File: src/rtl/bird_physics.sv
// rtl/bird_physics.sv - per-frame gravity/flap integrator with READY/FLYING/FALLEN flight FSM
// Optional flap cooldown is enabled by defining FLAP_COOLDOWN_EN.
module bird_physics #(
  parameter int HEIGHT          = 10,
  parameter int VEL_W           = 8,
  parameter int Y_START         = 240,
  parameter int Y_MIN           = 0,
  parameter int Y_MAX           = 460,
  parameter int GRAVITY         = 1,
  parameter int FLAP_VEL        = -8,
`ifdef FLAP_COOLDOWN_EN
  parameter int MAX_FALL        = 10,
  parameter int COOLDOWN_FRAMES = 4
`else
  parameter int MAX_FALL        = 10
`endif
) (
  input  logic              clk,
  input  logic              reset,
  input  logic              frame_tick,
  input  logic              flap,
  input  logic              enable,
  input  logic              restart,
  output logic [HEIGHT-1:0] bird_y,
  output logic [VEL_W-1:0]  velocity,
  output logic              on_floor,
  output logic              flying
);

  localparam int YW = HEIGHT + 2;

  typedef enum logic [1:0] {READY, FLYING, FALLEN} state_t;

  state_t                   state_q, state_d;
  logic [HEIGHT-1:0]        bird_y_q, bird_y_d;
  logic signed [VEL_W-1:0]  velocity_q, velocity_d;
  logic                     on_floor_q, on_floor_d;
  logic                     flying_q, flying_d;
  logic                     flap_pending_q, flap_pending_d;
  logic                     flap_prev_q, flap_prev_d;

  logic                     flap_edge;
  logic                     eligible;
  logic                     pend_eff;
  logic                     tick_proc;
  logic                     apply;
  logic signed [VEL_W:0]    v_inc;
  logic signed [VEL_W-1:0]  v_grav;
  logic signed [VEL_W-1:0]  v_new;
  logic signed [YW-1:0]     y_next;

`ifdef FLAP_COOLDOWN_EN
  localparam int CW = $clog2(COOLDOWN_FRAMES + 1);
  logic [CW-1:0] cd_q, cd_d;
  assign eligible = (cd_q == '0);
`else
  assign eligible = 1'b1;
`endif

  assign flap_edge = flap & ~flap_prev_q;
  assign pend_eff  = flap_pending_q | (flap_edge & eligible);
  assign tick_proc = frame_tick & enable;

  // Gravity step saturates at MAX_FALL; one extra bit keeps the sum from wrapping.
  assign v_inc  = {velocity_q[VEL_W-1], velocity_q} + (VEL_W+1)'(GRAVITY);
  assign v_grav = (v_inc > MAX_FALL) ? VEL_W'(MAX_FALL) : v_inc[VEL_W-1:0];
  assign v_new  = pend_eff ? VEL_W'(FLAP_VEL) : v_grav;
  assign y_next = $signed({2'b00, bird_y_q}) + YW'(v_new);

  always_comb begin
    state_d        = state_q;
    bird_y_d       = bird_y_q;
    velocity_d     = velocity_q;
    flap_prev_d    = flap;
    flap_pending_d = tick_proc ? 1'b0 : pend_eff;
    apply          = 1'b0;

    case (state_q)
      READY:   apply = tick_proc & pend_eff;
      FLYING:  apply = tick_proc;
      default: apply = 1'b0;
    endcase

    if (apply) begin
      state_d = FLYING;
      if (y_next <= Y_MIN) begin
        bird_y_d   = HEIGHT'(Y_MIN);
        velocity_d = '0;
      end else if (y_next >= Y_MAX) begin
        bird_y_d   = HEIGHT'(Y_MAX);
        velocity_d = '0;
        state_d    = FALLEN;
      end else begin
        bird_y_d   = y_next[HEIGHT-1:0];
        velocity_d = v_new;
      end
    end

`ifdef FLAP_COOLDOWN_EN
    cd_d = cd_q;
    if (apply && pend_eff) begin
      cd_d = CW'(COOLDOWN_FRAMES);
    end else if (tick_proc && cd_q != '0) begin
      cd_d = cd_q - 1'b1;
    end
`endif

    // Restart wins over everything, including a coincident tick.
    if (restart) begin
      state_d        = READY;
      bird_y_d       = HEIGHT'(Y_START);
      velocity_d     = '0;
      flap_pending_d = 1'b0;
      flap_prev_d    = 1'b0;
`ifdef FLAP_COOLDOWN_EN
      cd_d           = '0;
`endif
    end

    on_floor_d = (state_d == FALLEN);
    flying_d   = (state_d == FLYING);
  end

  always_ff @(posedge clk or negedge reset) begin
    if (!reset) begin
      state_q        <= READY;
      bird_y_q       <= HEIGHT'(Y_START);
      velocity_q     <= '0;
      on_floor_q     <= 1'b0;
      flying_q       <= 1'b0;
      flap_pending_q <= 1'b0;
      flap_prev_q    <= 1'b0;
`ifdef FLAP_COOLDOWN_EN
      cd_q           <= '0;
`endif
    end else begin
      state_q        <= state_d;
      bird_y_q       <= bird_y_d;
      velocity_q     <= velocity_d;
      on_floor_q     <= on_floor_d;
      flying_q       <= flying_d;
      flap_pending_q <= flap_pending_d;
      flap_prev_q    <= flap_prev_d;
`ifdef FLAP_COOLDOWN_EN
      cd_q           <= cd_d;
`endif
    end
  end

  assign bird_y   = bird_y_q;
  assign velocity = velocity_q;
  assign on_floor = on_floor_q;
  assign flying   = flying_q;

endmodule

File: config.mk
export PLATFORM = ihp-sg13g2
export DESIGN_NAME = bird_physics
export DESIGN_NICKNAME = d
export VERILOG_FILES = /design/src/rtl/bird_physics.sv
export SDC_FILE = /design/constraint.sdc
export NUM_CORES = 1
export LEC_CHECK = 0
export BUFFER_PORTS_ARGS = -buffer_cell sg13g2_buf_2
export CORE_UTILIZATION = 34
export CTS_CLUSTER_SIZE = 7
export DETAILED_ROUTE_END_ITERATION = 10
export GPL_TIMING_DRIVEN = 0
export HOLD_SLACK_MARGIN = 0.02
export PLACE_DENSITY = 0.46
export SLEW_MARGIN = 10
export SYNTH_ARGS = -nofsm -noshare
export SYNTH_HDL_FRONTEND = slang
export SYNTH_SLANG_ARGS = --single-unit
File: constraint.sdc
create_clock -name clk -period 2.6 [get_ports clk]
set_input_delay 0.39 -clock clk [delete_from_list [all_inputs] [get_ports clk]]
set_output_delay 0.39 -clock clk [all_outputs]
set_load 0.03 [all_outputs]
**Word level (Yosys, flattened, before mapping)**

Index checks and enable logic that the tools add are counted.

- Output and inout port bits: 20
- Register bits: 24
- Bits of input ports: 6
- Word-level logic and storage cells: 40

- Add/subtract/negate cells: 2
- Equal/unequal tests: 3
- Muxes and demuxes: 18
- $lt $le $gt $ge: 3
- Bitwise operators: 5
- Reduce and logical (&&, ||, !) cells: 2

Operators with widths:

| kind | count |
|---|---|
| $mux W8 | 6 |
| $mux W10 | 4 |
| $add A11 B8 Y12 | 1 |
| $ge A12 B10 Y1 const B | 1 |
| $le A12 B1 Y1 const B | 1 |
| $add A8 B2 Y9 const B | 1 |
| $gt A9 B5 Y1 const B | 1 |
| $mux W2 | 4 |
| $eq A2 B1 Y1 const B | 2 |
| $and A1 B1 Y1 | 3 |
| $mux W1 | 3 |
| $eq A2 B2 Y1 const B | 1 |
| $logic_not A2 Y1 | 1 |
| $pmux W1 S2 | 1 |
| $reduce_bool A2 Y1 | 1 |
| $not A1 Y1 | 1 |
| $or A1 B1 Y1 | 1 |

**Logic depth before layout (Yosys ltp)**

Gate-level depths: netlist of the first run.

- Word-level depth: 11
- Gate-level depth with buffers: 16
- Gate-level depth less buffers: 11

**Least setup slack after synthesis of the first run**

No wires, ideal clock.

- Path type: register to register
- Start point: reg velocity_q[1] (netlist: velocity[1])
- End point: reg velocity_q[4] (netlist: velocity[4])
- Period minus slack after synthesis: 2350 ps
- Data arrival time: 2221 ps
- Library setup time: 128 ps
- Stages on the path, launching flop included: 17
- Data required time: 2472 ps
- Path buffers: 5
- Setup slack: 250 ps
- Path through: dfrbpq_1 > buf_8 > and4_1 > buf_2 > mux2_1 > buf_2 > nand2_2 > nand3_1 > a21oi_1 > nor4_1 > or4_1 > and3_1 > a221oi_1 > buf_4 > nand3_1 > buf_4 > o21ai_1

- Cells in the longest elaborated chain, start to end: 10
- Elaborated cells on any way between the ends: 11
- Those cells by class: 2 x add/sub; 3 x order compare; 6 x mux

RTL lines:

| what | line | source |
|---|---|---|
| from (decl) | 36 | `logic signed [VEL_W-1:0] velocity_q, velocity_d;` |
| from (signal assigned) | 139 | `velocity_q <= velocity_d;` |
| $add A8 B2 Y9 * | 65 | `assign v_inc = {velocity_q[VEL_W-1], velocity_q} + (VEL_W+1)'(GRAVITY);` |
| $gt A9 B5 Y1 | 66 | `assign v_grav = (v_inc > MAX_FALL) ? VEL_W'(MAX_FALL) : v_inc[VEL_W-1:0];` |
| $mux W8 * | 66 |  |
| $mux W8 * | 67 | `assign v_new = pend_eff ? VEL_W'(FLAP_VEL) : v_grav;` |
| $add A11 B8 Y12 | 68 | `assign y_next = $signed({2'b00, bird_y_q}) + YW'(v_new);` |
| $ge A12 B10 Y1 | 89 | `end else if (y_next >= Y_MAX) begin` |
| $mux W8 | 89 |  |
| $mux W8 * | 86 | `if (y_next <= Y_MIN) begin` |
| $mux W8 * | 84 | `if (apply) begin` |
| $mux W8 * | 109 | `if (restart) begin` |

Mark *: on every way between the ends. The rest lies on a longest branch, timed or not. The select of a mux whose other input is x is not followed.
A chain may end at the register's enable or synchronous reset.

**Worst setup path in the final report of the first run**

- Start point: reg velocity_q[7] (netlist: velocity[7])
- End point: reg velocity_q[7] (netlist: velocity[7])

The elaborated chain is that of the path after synthesis.

==> results by group, run 1 <==
Critical path
  • CP Capture Type: flop
  • Crit Path Category: reg2reg
  • Critical Path RT: 2660 ps
  • R2R Setup Slk: 100 ps
  • RR Endpoint: velocity[7]$_DFFE_PN0P_
  • CP arrival: 2570 ps
  • Cells on worst reg2reg path: 18
  • Reg2reg start: velocity[7]$_DFFE_PN0P_
  • Worst-path fanout max: 8
  • CP Launch Type: flop

GRT
  • First-pass GRT wire length: 19000 µm
  • Overall Global Routing Usage: 7.60%
  • Pin count of the biggest net entering global routing: 9
  • Vias in the first global route: 2884
  • Initial antenna violation count: 0
  • GR Overflow Total: 0

Timing
  • Post-route worst hold slack: 295 ps
  • Worst-margin pin slew: 291 ps
  • Unrepaired setup endpoints after global routing: yes
  • Worst slew margin: 88.4%
  • Period utilization: 96.3%
  • Max-fanout violation count: 0
  • Setup tns final: 0 ps
  • Worst Skew: 8.14 ps
  • Hold Vio Cnt, Final: 0
  • Peak Freq: 399 MHz
  • Final Setup Violations: 0
  • Max Slew Vio Count: 0
  • Min cycle time layout: 2500 ps
  • Worst setup margin: 95.1 ps

Logic synthesis
  • Post-Synthesis Cells: 348
  • Synth cell types: 36
  • Seq cells post-synth: 23
  • Mean Syn Cell Area: 12.5 µm²
  • Seq/Total Area, Yosys: 25.8%
  • Syn Nets: 354
  • Ys flop type: dfrbpq_1
  • Yosys warnings: 1
  • Mapped Area: 4370 µm²

Worst hold path
  • Hold Path Origin: state_q[1]$_DFF_PN0_
  • End of the worst hold path: flying$_DFF_PN0_
  • Hold Path Class: reg2reg
  • Hold path depth: 1

Cells and area
  • Antenna diodes: 0
  • Commonest non-fill, non-tap cell in the layout: buf_1
  • Layout overhead on the synthesized area: 27.5%
  • Most frequent cells in the layout: buf_1, buf_2, o21ai_1, nand2_1, nand3_1
  • Final #Nets: 476
  • Layout cell share with drive strength beyond 1: 18.8%
  • Layout fillers: 815
  • Cell Count, Final, Fillers Out: 469

Drt
  • Drt wl/cell: 26.5 µm
  • Routed wl Metal3: 5580 µm
  • Total routed wirelength: 12400 µm
  • First drt pass iteration count: 4
  • Wl on Metal2: 6270 µm
  • Antenna-violating nets left: 0
  • Vias per inst: 6.38
  • DR top layer: Metal4
  • Vias: 2991
  • WL Metal4: 555 µm
  • DRC Markers: 0
  • Starting DRC count in detailed routing: 200

Status
  • Run status: completed

Placement
  • Dpl hpwl: 9440 µm
  • IO Port Bufs: 24
  • GPL Wtd Cong: 0.455
  • Cell Count Post-Placement: 396
  • Dpl ws: -670 ps

Clock network
  • CTS tree: done
  • CTS H-tree depth: 2
  • Post-CTS Hold Fix Bufs: 0
  • Sink Count: 23
  • Worst-path clk slew: 50 ps
  • CTS root buf: buf_4
  • Deepest clock path buffer count: 2
  • Cts bufs inserted: 5
  • Worst-skew pair later-pin latency: 200 ps

Floorplanning
  • Core area: 12400 µm²
  • DIE HEIGHT: 148 µm
  • Die span in x: 148 µm
  • Die ar.: 22000 µm²
  • Well-tap cell count: 0
  • Starting Density: 35.3%
  • I/O pin total: 26
  • Row cnt: 29

Power
  • Peak VDD IR: 1.98 mV
  • Leakage: 442 nW
  • PwrDens: 199 nW/µm²

Job
  • Max_cap viols: 0
## cell usage after synthesis, types with 4 or more instances
| cell | instances | share of area, % |
|---|---|---|
| a21o_1 | 9 | 2.6 |
| a21oi_1 | 24 | 5.0 |
| a221oi_1 | 9 | 3.0 |
| a22oi_1 | 15 | 3.7 |
| and2_1 | 7 | 1.5 |
| and3_1 | 7 | 2.0 |
| and4_1 | 4 | 1.3 |
| buf_1 | 16 | 2.7 |
| buf_2 | 5 | 1.0 |
| buf_4 | 4 | 1.3 |
| dfrbpq_1 | 23 | 26 |
| inv_1 | 19 | 2.4 |
| mux2_1 | 4 | 1.7 |
| nand2_1 | 33 | 5.5 |
| nand2b_1 | 8 | 1.7 |
| nand3_1 | 22 | 4.6 |
| nand4_1 | 10 | 2.5 |
| nor2_1 | 22 | 3.7 |
| nor2b_1 | 5 | 1.0 |
| nor3_1 | 11 | 2.3 |
| nor4_1 | 12 | 3.0 |
| o21ai_1 | 36 | 7.5 |
| or2_1 | 6 | 1.2 |
| or4_1 | 7 | 2.3 |
| xnor2_1 | 12 | 4.0 |
## power breakdown
| part | total, mW | internal (mW) | switching (mW) |
|---|---|---|---|
| sequential | 0.515 | 0.504 | 0.0113 |
| combinational | 0.431 | 0.185 | 0.245 |
| clock | 0.162 | 0.0724 | 0.0894 |
## metrics by stage
stage	util (%)	area, µm²	power [mW]
4_1_cts	41.6	5150	1.06
3_5_place_dp	38.5	4760	0.864
6_report	45.0	5570	1.11
5_1_grt	45.0	5570	1.17
3_3_place_gp	37.1	4580	0.851
2_1_floorplan	-	4370	0.757
## cell families (layout without fill, tap and decap cells)
kind of cell	count (synthesis)	in the layout	share of synthesized area, %
xor gates and xnor gates	14	14	4.65
other	1	1	0.166
muxes	4	4	1.66
AOI/OAI and AO/OA	95	95	22.5
and+or+nand+nor	164	164	36.2
DFF	23	23	25.8
buffers and inverters	47	168	9.02
## layout make-up
cell class              instances  area, µm²  share of cell area (%)
plain buffers                  26        281                    5.05
clock buffers                   5       72.6                    1.30
clock inverters                 1       5.44                  0.0978
inverters                      19        107                    1.92
multi-input cells             277       2900                    52.1
flip-flops and latches         23       1140                    20.4
tie cells                       1       7.26                   0.130
repair buffers                117       1060                    19.0
## critical path: stages (launching register included)
cell and delay, ps:
dfrbpq_1 230, buf_1 130, buf_4 130, nand2_1 60, mux2_1 110, buf_2 80, buf_4 100, nand4_1 80
a22oi_1 80, nand3b_1 120, or4_1 240, or4_1 240, and4_2 120, a221oi_1 140, buf_4 140, buf_16 70
nand3_1 80, buf_4 110, o21ai_1 90
## registers in the layout, summed over array words and instances (netlist names)
register and flops:
state_q 2, velocity 8, flap_prev_q 1, on_floor 1
flying 1, flap_pending_q 1, bird_y 9
## routing by layer
layer	vias to the layer above	global-route usage [%]
Metal5	-	0
Metal4	0	0.210
Metal3	101	12.3
Metal2	1363	18.7
Metal1	1527	-
## worst max-delay path by stage
stage | slack [ps] | start | cells after the start | endpoint
after floorplan | 250 | velocity[1]$_DFFE_PN0P_ | 16 | velocity[4]$_DFFE_PN0P_
after global placement | -280 | flap | 15 | velocity[7]$_DFFE_PN0P_
after detailed placement | -670 | flap | 17 | velocity[7]$_DFFE_PN0P_
after CTS | 1 | velocity[4]$_DFFE_PN0P_ | 17 | velocity[7]$_DFFE_PN0P_
after global routing | -100 | velocity[7]$_DFFE_PN0P_ | 18 | bird_y[4]$_DFFE_PN1P_
final | 100 | velocity[7]$_DFFE_PN0P_ | 18 | velocity[7]$_DFFE_PN0P_
## repair_timing
action,CTS,global route
endpoints found under the setup margin,18,19
hold endpoints to repair,0,0
gates resized for setup,19,29
pin swaps,20,35
setup buffers,34,37
No activity file was read; power rests on OpenSTA's default activity.
==> run 2, diff against run 1 <==
CORE_UTILIZATION = 55   (was 34)
PLACE_DENSITY = 0.71   (was 0.46)
==> run 2 against run 1 <==
Effect of this change: power is 1.1% lower; sequential power hardly changed; largest power group unchanged; via count is 6.2% higher; register-to-register slack worse by 20 ps; critical path depth stayed put; combinational power is 3% lower; largest cell class unchanged; die area is 30% lower; maximum frequency is 0.80% lower.
==> results by group, run 2 (synthesis results as in run 1) <==
Status
  • Run status: completed

Placement
  • Post-DP Area: 4760 µm²
  • Cell Count Post-Placement: 396
  • IO Port Bufs: 24
  • Dpl hpwl: 7950 µm
  • GPL Wtd Cong: 0.488

Floorplanning
  • Row cnt: 23
  • Core area: 7720 µm²
  • Die span in x: 124 µm
  • DIE HEIGHT: 124 µm
  • Well-tap cell count: 0
  • Die ar.: 15400 µm²
  • I/O pin total: 26
  • Starting Density: 56.6%

Power
  • Leakage: 171 nW
  • Peak VDD IR: 2.19 mV
  • PwrDens: 200 nW/µm²
  • Power consumption: 1.10 mW

Drt
  • First drt pass iteration count: 4
  • Wl on Metal2: 5450 µm
  • Total routed wirelength: 11600 µm
  • Vias: 3176
  • WL Metal4: 1420 µm
  • Antenna-violating nets left: 0
  • Starting DRC count in detailed routing: 241
  • Routed wl Metal3: 4750 µm
  • DRC Markers: 0
  • Vias per inst: 6.92
  • Drt wl/cell: 25.4 µm
  • DR top layer: Metal5

GRT
  • Vias in the first global route: 2682
  • Initial antenna violation count: 0
  • Pin count of the biggest net entering global routing: 9
  • GR Overflow Total: 0
  • Overall Global Routing Usage: 9.57%
  • First-pass GRT wire length: 17000 µm

Cells and area
  • Most frequent cells in the layout: buf_1, buf_2, o21ai_1, nand2_1
  • Layout overhead on the synthesized area: 25.3%
  • Antenna diodes: 0
  • Commonest non-fill, non-tap cell in the layout: buf_1
  • Cell Count, Final, Fillers Out: 459
  • Largest register FFs: 9
  • Layout cell share with drive strength beyond 1: 17.6%
  • Final #Nets: 466
  • Post-route cell area: 5470 µm²

Clock network
  • Sink Count: 23
  • Worst-path clk slew: 50 ps
  • Worst-skew pair later-pin latency: 210 ps
  • CTS H-tree depth: 2
  • CTS tree: done
  • Deepest clock path buffer count: 2
  • CTS root buf: buf_4
  • Cts bufs inserted: 5

Timing
  • Unrepaired setup endpoints after global routing: yes
  • Worst slew margin: 88.0%
  • Period utilization: 97.1%
  • Final Setup Violations: 0
  • Worst Skew: 19.0 ps
  • Max Slew Vio Count: 0
  • Min cycle time layout: 2530 ps
  • Worst-margin pin slew: 301 ps
  • Hold Vio Cnt, Final: 0
  • Max-fanout violation count: 0
  • Peak Freq: 396 MHz
  • Setup tns final: 0 ps

Worst hold path
  • Hold Path Class: reg2reg
  • Hold path depth: 1

Critical path
  • Critical Path RT: 2670 ps
  • CP arrival: 2600 ps
  • CP Capture Type: flop
  • Cells on worst reg2reg path: 18
  • CP Launch Type: flop
  • Worst-path fanout max: 7
  • Crit Path Category: reg2reg

Job
  • Max_cap viols: 0
run 2: changes by cell type in the layout (fill, tap and decap cells not counted), sizes merged:
cell / before / now
buf: 148 / 138
run 2: repair_timing:
item	in CTS	in global routing
cloned	0	0
gates resized for setup	15	30
pin swaps	15	22
setup buffers	20	40
hold buffers	0	0
endpoints found under the setup margin	18	18
run 2: per-stage QoR:
stage,worst slack [ps],hold slack [ps],util (%)
finish,74.9,314,70.9
floorplan,250,263,-
CTS,2.63,312,65.5
global route,-69.2,328,70.9
global placement,-184,296,59.4
detailed placement,-538,299,61.6
run 2: per-layer routing:
| metal | vias up | global-route usage, % |
|---|---|---|
| Metal1 | 1502 | - |
| Metal2 | 1446 | 25.2 |
| Metal3 | 226 | 13.9 |
| Metal4 | 2 | 0.640 |
| Metal5 | - | 0 |
run 2: area by class of cell:
class                   instances  area, µm²
inverters                      19        105
clock inverters                 1       5.44
fillers                       392       2250
flip-flops and latches         23       1130
multi-input cells             277       2880
clock buffers                   5       72.6
repair buffers                108        989
plain buffers                  25        281
tie cells                       1       7.26
run 2: worst paths after layout:
check / from / endpoint / slack [ps]
max reg2reg: velocity[2]$_DFFE_PN0P_ / velocity[4]$_DFFE_PN0P_ / 70
max in group asynchronous: reset / velocity[4]$_DFFE_PN0P_ / 1890
min: state_q[1]$_DFF_PN0_ / flying$_DFF_PN0_ / 310
max: velocity[2]$_DFFE_PN0P_ / velocity[4]$_DFFE_PN0P_ / 70
min reg2reg: state_q[1]$_DFF_PN0_ / flying$_DFF_PN0_ / 310
min in group asynchronous: reset / bird_y[1]$_DFFE_PN0P_ / 600
run 2: worst max-delay path: stages, from the launching register on:
cell and delay, ps:
dfrbpq_2 200, buf_1 80, and4_1 190, buf_8 100
mux2_2 190, buf_8 90, buf_4 80, nand4_1 60
nand2b_1 90, nand3b_1 110, or4_1 210, or4_1 220
and4_2 120, a221oi_1 160, buf_4 150, buf_16 70
nand3_1 80, buf_4 120, o21ai_1 90
run 2: report_power, final:
group          switching, mW  total (mW)  internal, mW
Clock                 0.0916       0.164        0.0725
Sequential            0.0113       0.514         0.503
Combinational          0.238       0.417         0.179
Total                  0.341        1.10         0.755
